**src/rtl/alu_misr_16.sv**
```systemverilog
// 16-bit ALU output response analyzer: compacts NUM_SAMPLES words into a MISR and compares against a golden value.
// Optional feature macro: ALU_MISR_DROP_CNT_EN adds an 8-bit saturating drop_cnt output.
module alu_misr_16 #(
  parameter int              WIDTH       = 16,
  parameter int              NUM_SAMPLES = 20,
  parameter logic [WIDTH-1:0] POLY       = 16'h1021,
  parameter logic [WIDTH-1:0] SEED       = 16'hFFFF
) (
  input  logic             clk,
  input  logic             rst,
  input  logic             start,
  input  logic [WIDTH-1:0] expected,
  input  logic             in_valid,
  input  logic [WIDTH-1:0] in_data,
  output logic             in_ready,
  output logic             busy,
  output logic             done,
  output logic             pass,
  output logic [WIDTH-1:0] signature,
  output logic [15:0]      count
`ifdef ALU_MISR_DROP_CNT_EN
  ,
  output logic [7:0]       drop_cnt
`endif
);

  typedef enum logic [1:0] {
    ST_IDLE    = 2'b00,
    ST_CAPTURE = 2'b01,
    ST_DONE    = 2'b10
  } state_t;

  localparam logic [15:0] LAST_IDX = 16'(NUM_SAMPLES - 1);

  // One Galois shift-left MISR step with the data word folded in.
  function automatic logic [WIDTH-1:0] misr_step(input logic [WIDTH-1:0] sig,
                                                 input logic [WIDTH-1:0] data);
    logic [WIDTH-1:0] fb;
    fb = sig[WIDTH-1] ? POLY : {WIDTH{1'b0}};
    return {sig[WIDTH-2:0], 1'b0} ^ fb ^ data;
  endfunction

  state_t           state_q, state_d;
  logic [WIDTH-1:0] signature_q, signature_d;
  logic [15:0]      count_q, count_d;
  logic             ready_q, ready_d;
  logic             done_q, done_d;

  // Next-state, signature and count computation.
  always_comb begin
    state_d     = state_q;
    signature_d = signature_q;
    count_d     = count_q;
    case (state_q)
      ST_IDLE: begin
        if (start) begin
          signature_d = SEED;
          count_d     = 16'd0;
          state_d     = ST_CAPTURE;
        end else begin
          state_d = ST_IDLE;
        end
      end
      ST_CAPTURE: begin
        // A restart wins over a coincident word, which is dropped.
        if (start) begin
          signature_d = SEED;
          count_d     = 16'd0;
          state_d     = ST_CAPTURE;
        end else if (in_valid) begin
          signature_d = misr_step(signature_q, in_data);
          count_d     = count_q + 16'd1;
          if (count_q == LAST_IDX) begin
            state_d = ST_DONE;
          end else begin
            state_d = ST_CAPTURE;
          end
        end else begin
          state_d = ST_CAPTURE;
        end
      end
      ST_DONE: begin
        if (start) begin
          signature_d = SEED;
          count_d     = 16'd0;
          state_d     = ST_CAPTURE;
        end else begin
          state_d = ST_DONE;
        end
      end
      default: begin
        state_d     = ST_IDLE;
        signature_d = SEED;
        count_d     = 16'd0;
      end
    endcase
    ready_d = (state_d == ST_CAPTURE);
    done_d  = (state_d == ST_DONE);
  end

  // State, signature, count and decoded status flags.
  always_ff @(posedge clk or posedge rst) begin
    if (rst) begin
      state_q     <= ST_IDLE;
      signature_q <= SEED;
      count_q     <= 16'd0;
      ready_q     <= 1'b0;
      done_q      <= 1'b0;
    end else begin
      state_q     <= state_d;
      signature_q <= signature_d;
      count_q     <= count_d;
      ready_q     <= ready_d;
      done_q      <= done_d;
    end
  end

`ifdef ALU_MISR_DROP_CNT_EN
  logic [7:0] drop_cnt_q, drop_cnt_d;

  // Saturating count of words offered while not accepting.
  always_comb begin
    drop_cnt_d = drop_cnt_q;
    if (start) begin
      drop_cnt_d = 8'd0;
    end else if (in_valid && !ready_q && (drop_cnt_q != 8'hFF)) begin
      drop_cnt_d = drop_cnt_q + 8'd1;
    end else begin
      drop_cnt_d = drop_cnt_q;
    end
  end

  // Drop counter register.
  always_ff @(posedge clk or posedge rst) begin
    if (rst) begin
      drop_cnt_q <= 8'd0;
    end else begin
      drop_cnt_q <= drop_cnt_d;
    end
  end

  assign drop_cnt = drop_cnt_q;
`endif

  assign in_ready  = ready_q;
  assign busy      = ready_q;
  assign done      = done_q;
  assign pass      = done_q && (signature_q == expected);
  assign signature = signature_q;
  assign count     = count_q;

endmodule
```
**config.mk**
```make
export PLATFORM = asap7
export DESIGN_NAME = alu_misr_16
export DESIGN_NICKNAME = d
export VERILOG_FILES = /design/src/rtl/alu_misr_16.sv
export SDC_FILE = /design/constraint.sdc
export NUM_CORES = 1
export LEC_CHECK = 0
export ABC_AREA = 1
export BUFFER_PORTS_ARGS = -buffer_cell BUFx4_ASAP7_75t_R
export CAP_MARGIN = 20
export CELL_PAD_IN_SITES_DETAIL_PLACEMENT = 1
export CELL_PAD_IN_SITES_GLOBAL_PLACEMENT = 2
export CORE_ASPECT_RATIO = 0.6
export CORE_UTILIZATION = 34
export CORNER = TC
export DETAILED_ROUTE_END_ITERATION = 7
export PLACE_DENSITY_LB_ADDON = 0.1
export SYNTH_ARGS = -nofsm -noshare
export SYNTH_HDL_FRONTEND = slang
export SYNTH_SLANG_ARGS = --single-unit
```
**constraint.sdc**
```tcl
# times in ps, capacitances in fF
create_clock -name clk -period 270 [get_ports clk]
set_input_delay 13.5 -clock clk [delete_from_list [all_inputs] [get_ports clk]]
set_output_delay 13.5 -clock clk [all_outputs]
set_load 1 [all_outputs]
```
==> results.yml, run 1 <==
routing:
  vias_per_cell: 5.961
  first_iter_violations: 23
  wl_um: 865
  wire_per_inst_um: 1.897
  drc_errors: 0
  final_antenna_net_count: 0
  vias: 2718
  wl_m4_um: 80
  wl_m3_um: 320
  wl_m2_um: 416
  firstDrtPassIters: 3
setup_path:
  max_stage_delay_ps: 75
  worstSetupEndpointType: "output port"
  critPathKind: "register to output port"
  worstPathCellList: "XNOR2x2 -> OR3x1 -> NOR3x1 -> BUFx4f"
  critPathTopFamily: "flip-flops"
  cp.arrival_ps: 247
  start_kind: "register"
  critPathMaxFanout: 4
  worst_path_max_delay_cell: "DFFASRHQNx1"
  worst-path-buf-inv: 1
  cp.required_ps: 257
yosys:
  synth_commonest_cells: "47 x INVx1, 34 x DFFASRHQNx1, 31 x NOR2x1"
  synth_top_area_cell: "DFFASRHQNx1"
  synth-seq-cells: 34
  syn_area_um2: 34.28
  avgSynthCellArea_um2: 0.1371
  yosysWarnings: 1
  yosysSeqAreaShare_pct: 37.60
  synth_top_area_share_pct: 37.60
  ys_types: 30
  ys.flop_type: "DFFASRHQNx1"
  syn_inst: 250
  synth_area_leaders: "DFFASRHQNx1 38%, XOR2x2 8.9%, AOI22x1 8.1%, NOR2x1 7.9%, INVx1 6.0%"
  synthArstFlopShare_pct: 100.0
  yosysMostFrequentCell: "INVx1"
run_status:
  violations: "negative hold slack"
  status: "finished with violations"
layout:
  drive_gt1_share_pct: 43.50
  n_antenna_cell: 0
  final_net_count: 435
  fin_cells: 456
  utilization_pct: 49.97
  syn_to_final_growth_pct: 42.24
global_routing:
  grt_max_degree: 35
  gr-total-overflow: 0
  grt_pass1_vias: 2579
  grt_pass1_wl_mm: 1.348
  grt_use_total_pct: 7.387
job:
  maxCapViolations: 0
sta:
  rsz0062_at_grt: "false"
  worst_clock_skew_ps: 3.099
  relSlewSlack_pct: 56.56
  period_minus_slack_ps: 260.6
  worstMarginPinSlew_ps: 139.0
  timing.hold.ws_ps: -0.01429
  setup_tns_ps: 0
  fmax_ghz: 3.837
  maxSlewViolCount: 0
  fin_crit_sh_pct: 96.53
  hold_viol: 1
  setup_violations: 0
cts:
  clockBufferDepth: 2
  clkSinkCount: 34
  cts_buffers: 5
  cts.clk_slew.worst_paths_ps: 22
  cts_max_level: 2
  clkLatencyLatePin_ps: 56
  cts-root-buf: "BUFx4"
  cts_tree: "done"
placement:
  place_congestion: 0.5422
  numPortBuffers: 71
  dpl.cell_count: 413
  hpwl_um: 677
min_path:
  hold_class: "input port to asynchronous set/reset pin"
floorplan:
  die_width_um: 14.96
  die_area_um2: 146.3
  die_y_um: 9.777
  start_util_pct: 35.13
  num_rows: 28
  io_pins: 72
  core_um2: 97.57
power:
  power_per_cell_area_mw_per_mm2: 9551
  power.share.clock_pct: 26.4
  swShare_pct: 32.80
  comb_power_share_pct: 41.6
  intPower_uw: 312.9
  power_leakage_nw: 40.33
  p_total_uw: 465.7
  switching_power_uw: 152.7
  vdd_drop_max_mv: 2.462
  seqPwrFrac_pct: 32.0
## layout make-up
class | instances | area [um^2]
tie cells | 34 | 1.487
fillers | 686 | 48.81
inverters | 52 | 2.391
multi-input cells | 157 | 18.39
flip-flops and latches | 34 | 12.89
repair buffers | 115 | 10.94
clock buffers | 8 | 1.035
well taps | 56 | 1.633
## cell families after synthesis
group | after synthesis | share of synthesized area [%]
other cells | 1 | 0.1276
flops | 34 | 37.60
buf+inv | 58 | 8.635
xor+xnor | 25 | 11.70
simple gates | 83 | 24.07
compound gates | 49 | 17.86
## what timing repair did
item | CTS | global route
resized for setup | 1 | 3
hold endpoints to repair | 16 | 0
setup buffers | 11 | 8
setup endpoints to repair | 1 | 1
pin swaps | 0 | 5
hold buffers | 16 | 0
## flip-flops by register name, summed over array words and instances (netlist names)
register / count
busy: 1
count: 16
done: 1
signature: 16
## per-layer routing
layer / vias up / share of wire [%] / GRT usage [%]
M1: 1050 / - / -
M2: 1468 / 48 / 20.31
M4: 47 / 9.2 / 2.809
M6: 0 / 0 / 0
M5: 0 / 5.5 / 3.371
M3: 153 / 37 / 10.43
M7: - / 0 / 0
## path summary, 6_finish.rpt
path	startpoint	to	slack, ps	cells past startpoint
max	signature[12]	pass	9	4
min	rst	count[2]	-0.01	3
max reg2reg	busy	count[9]	15	7
min reg2reg	signature[10]	signature[10]	71	1
max in group asynchronous	rst	signature[11]	191	3
min in group clk	start	done	5	4
## placed cells by master, fill, tap and decap left out, types with 8 or more instances in the layout
cell type,n
TIEHIx1,34
XOR2x2,19
BUFx4,75
AOI22x1,19
INVx1,44
OAI21x1,10
NOR2x1,31
BUFx2,16
INVx2,8
DFFASRHQNx1,34
BUFx3,27
NAND2x1,19
## metrics by stage
step | cell area [um^2] | setup slack [ps]
3_3_place_gp | 44.83 | 22.85
6_report | 48.76 | 9.358
4_1_cts | 48.01 | 1.779
3_5_place_dp | 44.83 | 17.25
2_1_floorplan | 35.72 | 35.43
5_1_grt | 48.76 | 3.119
## power groups by stage
stage	clock network, mW	registers, mW	logic (mW)
3_3_place_gp	0	0.159	0.162
2_1_floorplan	0	0.153	0.115
3_5_place_dp	0	0.160	0.162
5_1_grt	0.129	0.150	0.204
4_1_cts	0.125	0.151	0.184
6_report	0.123	0.149	0.194
## tightest hold or removal path: stages
cell and delay [ps]:
BUFx4 22, INVx1 7, BUFx3 50
No activity file was read; power rests on OpenSTA's default activity.
==> inputs of run 2 (changes only) <==
--- a/config.mk
+++ b/config.mk
@@ -5,7 +5,6 @@
 export SDC_FILE = /design/constraint.sdc
 export NUM_CORES = 1
 export LEC_CHECK = 0
-export ABC_AREA = 1
 export BUFFER_PORTS_ARGS = -buffer_cell BUFx4_ASAP7_75t_R
 export CAP_MARGIN = 20
 export CELL_PAD_IN_SITES_DETAIL_PLACEMENT = 1
==> results.yml, run 2 <==
routing:
  vias_per_cell: 6.157
  wl_um: 773
  vias: 2469
  drc_errors: 0
  first_iter_violations: 15
  final_antenna_net_count: 0
  firstDrtPassIters: 3
  wire_per_inst_um: 1.928
placement:
  place_area_um2: 41.87
  numPortBuffers: 71
  place_congestion: 0.5417
  hpwl_um: 616.1
  dpl.cell_count: 372
sta:
  fmax_ghz: 3.296
  setup_violations: 1
  hold_viol: 0
  fin_crit_sh_pct: 112.4
  relSlewSlack_pct: 60.86
  worst_clock_skew_ps: 3.375
  period_minus_slack_ps: 303.4
  setup_tns_ps: -33.44
  worstMarginPinSlew_ps: 125.3
  rsz0062_at_grt: "true"
  worst_slack_ps: -33.44
  maxSlewViolCount: 0
yosys:
  synth_xor_xnor_area_share_pct: 16.81
  synth_compound_area_share_pct: 19.29
  ys_types: 32
  yosysSeqAreaShare_pct: 42.22
  yosysWarnings: 1
  yosysMostFrequentCell: "INVx1"
  synth_top_area_cell: "DFFASRHQNx1"
  synth-simple-area-share_pct: 13.13
  synthArstFlopShare_pct: 100.0
  synth-seq-cells: 34
  syn_inst: 203
  synth_comb_area_leader: "compound AO/OA/AOI/OAI gates"
  avgSynthCellArea_um2: 0.1504
  syn_area_um2: 30.53
  ys.flop_type: "DFFASRHQNx1"
  synth_top_area_share_pct: 42.22
  synth_area_leaders: "DFFASRHQNx1 42%, XOR2x2 11%, AOI22x1 7.6%, XNOR2x2 5.8%, OAI21x1 5.3%"
  yosys.area_share.adder_pct: 0
  synth_commonest_cells: "36 x INVx1, 34 x DFFASRHQNx1, 21 x XOR2x2, 16 x AOI22x1, 14 x OAI21x1"
power:
  comb_power_share_pct: 35.6
  power.share.clock_pct: 29.8
  p_total_uw: 385.3
  switching_power_uw: 116.6
  power_leakage_nw: 40.35
  swShare_pct: 30.26
  vdd_drop_max_mv: 2.001
  intPower_uw: 268.7
  power_per_cell_area_mw_per_mm2: 8665
  seqPwrFrac_pct: 34.6
setup_path:
  cp.arrival_ps: 290
  worstSetupEndpointType: "output port"
  worstPathCellList: "INVx1 -> AO222x2 -> OR4x1 -> NOR2x1 -> AND5x1 -> BUFx4f"
  max_stage_delay_ps: 69
  cp.required_ps: 257
  critPathMaxFanout: 3
  worst_path_max_delay_cell: "DFFASRHQNx1"
  start_kind: "register"
  critPathKind: "register to output port"
cts:
  cts_tree: "done"
  cts-root-buf: "BUFx4"
  cts_buffers: 5
  clkSinkCount: 34
  cts_max_level: 2
  clockBufferDepth: 2
  clkLatencyLatePin_ps: 56
  cts.clk_slew.worst_paths_ps: 21
layout:
  syn_to_final_growth_pct: 45.65
  drive_gt1_share_pct: 51.00
  final_net_count: 384
  final_cell_mix: "75 x BUFx4, 36 x INVx1, 34 x DFFASRHQNx1, 34 x TIEHIx1, 24 x BUFx3"
  post-route-cell-area_um2: 44.47
  fin_cells: 401
  regArea_um2: 12.89
  multi_input_area_um2: 15.12
  n_antenna_cell: 0
  fillers: 618
  layout_commonest_cell: "BUFx4"
job:
  maxCapViolations: 0
global_routing:
  grt_pass1_vias: 2381
  grt_use_m2_pct: 18.46
  gr-total-overflow: 0
  m4_usage_pct: 3.052
  grt_max_degree: 35
  grt_use_total_pct: 7.351
  grt_pass1_wl_mm: 1.197
  grt_busiest_layer: "M2"
  m3_usage_pct: 11.91
floorplan:
  die_area_um2: 132.9
  die_width_um: 14.23
  die_y_um: 9.340
  core_um2: 85.67
  io_pins: 72
  start_util_pct: 35.64
  num_rows: 26
min_path:
  hold_class: "input port to asynchronous set/reset pin"
run_status:
  status: "finished with violations"
  violations: "negative setup slack"
## run 2: timing repair
action                                  4_1_cts  5_1_grt
setup buffers                                 1        4
gates cloned                                  0        1
hold buffers                                 15        0
pin swaps                                     4        4
endpoints found under the setup margin        1        6
endpoints found under the hold margin        15        0
resized for setup                             1        0
## run 2: area by class of cell
class	count	share of cell area (%)
Tie cell	34	3.344
Timing Repair Buffer	112	24.16
Tap cell	52	3.410
Multi-Input combinational cell	122	34.00
Clock buffer	8	2.164
Inverter	39	3.934
Sequential cell	34	28.98
## run 2: path summary, 6_finish.rpt
check,start,endpoint,slack [ps],cells after the start
setup / recovery,signature[7],pass,-33,6
hold / removal,rst,count[0],3,3
setup reg to reg,count[7],count[14],7,5
hold reg to reg,count[11],count[11],66,1
max in group asynchronous,rst,signature[10],199,3
min in group clk,start,done,5,4
## run 2: cells by family (layout without fill, tap and decap cells)
kind of cell,Yosys count,count (layout)
AO/OA/AOI/OAI,47,48
AND/OR/NAND/NOR,42,42
other,1,34
flip-flops,34,34
buffers and inverters,47,159
XOR/XNOR,32,32
## run 2: worst max-delay path: cells and delay by family, from the launching register on
kind / cells / cell delay [ps]
and+or+nand+nor: 3 / 86
DFF: 1 / 69
AOI/OAI and AO/OA: 1 / 42
buffers and inverters: 2 / 37
## run 2: power groups by stage
stage	Combinational, mW	Clock, mW	Sequential [mW]
4_1_cts	0.137	0.117	0.133
2_1_floorplan	0.0768	0	0.139
3_5_place_dp	0.132	0	0.137
3_3_place_gp	0.132	0	0.136
5_1_grt	0.143	0.123	0.134
6_report	0.137	0.115	0.133
## run 2: routing by layer
| layer | up-vias | routed length, um |
|---|---|---|
| M4 | 56 | 67 |
| M3 | 147 | 317 |
| M2 | 1333 | 348 |
| M7 | - | 0 |
| M6 | 0 | 0 |
| M1 | 933 | - |
| M5 | 0 | 39 |
## run 2: through the flow
step	util [%]	setup WS (ps)	hold WS (ps)
after floorplan	-	8.678	23.91
after global placement	48.88	3.511	50.80
after detailed placement	48.88	0.7395	51.17
after CTS	51.40	-39.43	3.448
after global routing	51.91	-42.77	3.011
final	51.91	-33.44	3.201
==> inputs of run 3 (changes only) <==
--- a/config.mk
+++ b/config.mk
@@ -7,7 +7,7 @@
 export LEC_CHECK = 0
 export BUFFER_PORTS_ARGS = -buffer_cell BUFx4_ASAP7_75t_R
 export CAP_MARGIN = 20
-export CELL_PAD_IN_SITES_DETAIL_PLACEMENT = 1
+export CELL_PAD_IN_SITES_DETAIL_PLACEMENT = 0
 export CELL_PAD_IN_SITES_GLOBAL_PLACEMENT = 2
 export CORE_ASPECT_RATIO = 0.6
 export CORE_UTILIZATION = 34
==> results.yml, run 3 (synthesized netlist as in run 2, its figures left out) <==
run_status:
  status: "finished with violations"
  violations: "negative setup slack"
routing:
  wl_m4_um: 70
  vias: 2475
  drc_errors: 0
  firstDrtPassIters: 4
  dr.max_layer_used: "M5"
  first_iter_violations: 26
  wl_um: 735
  wl_m3_um: 287
  wire_per_inst_um: 1.833
  final_antenna_net_count: 0
  vias_per_cell: 6.172
  wl_m2_um: 335
sta:
  worstMarginPinSlew_ps: 130.3
  setup_violations: 1
  maxSlewViolCount: 0
  period_minus_slack_ps: 305.6
  relSlewSlack_pct: 59.28
  rsz0062_at_grt: "true"
  fin_crit_sh_pct: 113.2
  fmax_ghz: 3.273
  hold_viol: 0
  setup_tns_ps: -35.57
  worst_slack_ps: -35.57
  worst_clock_skew_ps: 3.234
global_routing:
  gr-total-overflow: 0
  grt_pass1_wl_mm: 1.124
  grt_max_degree: 35
  grt_use_total_pct: 6.934
  grt_pass1_vias: 2230
cts:
  cts_max_level: 2
  cts_buffers: 5
  clkSinkCount: 34
  cts-root-buf: "BUFx4"
  clockBufferDepth: 2
  clkLatencyLatePin_ps: 56
  cts.clk_slew.worst_paths_ps: 21
  cts_tree: "done"
floorplan:
  die_width_um: 14.23
  die_area_um2: 132.9
  core_um2: 85.67
  io_pins: 72
  start_util_pct: 35.64
  num_rows: 26
  die_y_um: 9.340
setup_path:
  rr_worst_depth: 5
  worstSetupEndpointType: "output port"
  worst_path_max_delay_cell: "DFFASRHQNx1"
  critPathKind: "register to output port"
  r2r_slack_ps: 6
  cp.arrival_ps: 292
  critPathTopFamily: "simple AND/OR/NAND/NOR gates"
  cp.depth: 6
  critPathMaxFanout: 3
  start_kind: "register"
  max_stage_delay_ps: 70
  worstPathCellList: "INVx1 -> AO222x2 -> OR4x1 -> NOR2x1 -> AND5x1 -> BUFx4f"
  cp.required_ps: 257
  worst-path-buf-inv: 2
job:
  maxCapViolations: 0
layout:
  drive_gt1_share_pct: 51.00
  layout_commonest_cell: "BUFx4"
  final_cell_mix: "75 x BUFx4, 36 x INVx1, 34 x DFFASRHQNx1, 34 x TIEHIx1, 24 x BUFx3"
  syn_to_final_growth_pct: 45.89
  final_net_count: 384
  post-route-cell-area_um2: 44.54
  n_antenna_cell: 0
min_path:
  hold_class: "input port to asynchronous set/reset pin"
power:
  vdd_drop_max_mv: 2.807
  power_per_cell_area_mw_per_mm2: 8750
  power_leakage_nw: 40.45
placement:
  numPortBuffers: 71
  place_congestion: 0.5417
  place_area_um2: 41.87
  hpwl_um: 582.3
-- run 3: metrics by stage --
step	hold slack, ps	total power, mW	setup slack, ps	std cells	utilization (%)
after global routing	1.717	0.4039	-41.69	401	51.99
after global placement	50.80	0.2681	3.511	372	48.88
final	0.4162	0.3897	-35.57	401	51.99
after detailed placement	51.40	0.2679	1.132	372	48.88
after floorplan	23.91	0.2158	8.678	236	-
after CTS	3.849	0.3922	-37.71	396	51.48
-- run 3: final timing paths --
check,startpoint,to
worst min register to register,count[11],count[11]
max in group asynchronous,rst,signature[10]
worst min-delay path,rst,count[0]
worst max-delay path,signature[7],pass
min in group clk,start,done
worst max register to register,count[8],count[14]
-- run 3: layer usage --
metal	vias up	track usage (%)
M1	933	-
M2	1333	18.16
M3	154	10.50
M4	55	2.930
M5	0	2.924
M6	0	0
M7	-	0
-- run 3: worst register-to-register path: stages (launching register included) --
cell and delay [ps]:
DFFASRHQNx1 79, OR2x2 40, OR3x1 35, OR4x2 50, OAI21x1 14, AND3x2 30
-- run 3: final cells by class --
class                      count  area [um^2]
sequential                    34        12.89
tap                           52        1.516
multi-input combinational    122        15.12
fill                         479        41.13
inverter                      39        1.750
timing repair buffer         112        10.75
clock buffer                   8        1.035
tie                           34        1.487
-- run 3: what timing repair did --
action                                 in CTS  in global routing
cloned                                      0                  1
setup endpoints to repair                   1                  5
endpoints found under the hold margin      15                  0
pin swaps                                   4                  2
setup buffers                               1                  4
hold buffers                               15                  0
resized for setup                           1                  0
-- run 3: power by group --
| group | leakage [nW] | switching (mW) | internal, mW |
|---|---|---|---|
| Combinational | 33.3 | 0.0553 | 0.0814 |
| Clock | 1.31 | 0.0497 | 0.0703 |
| Sequential | 5.83 | 0.0106 | 0.123 |
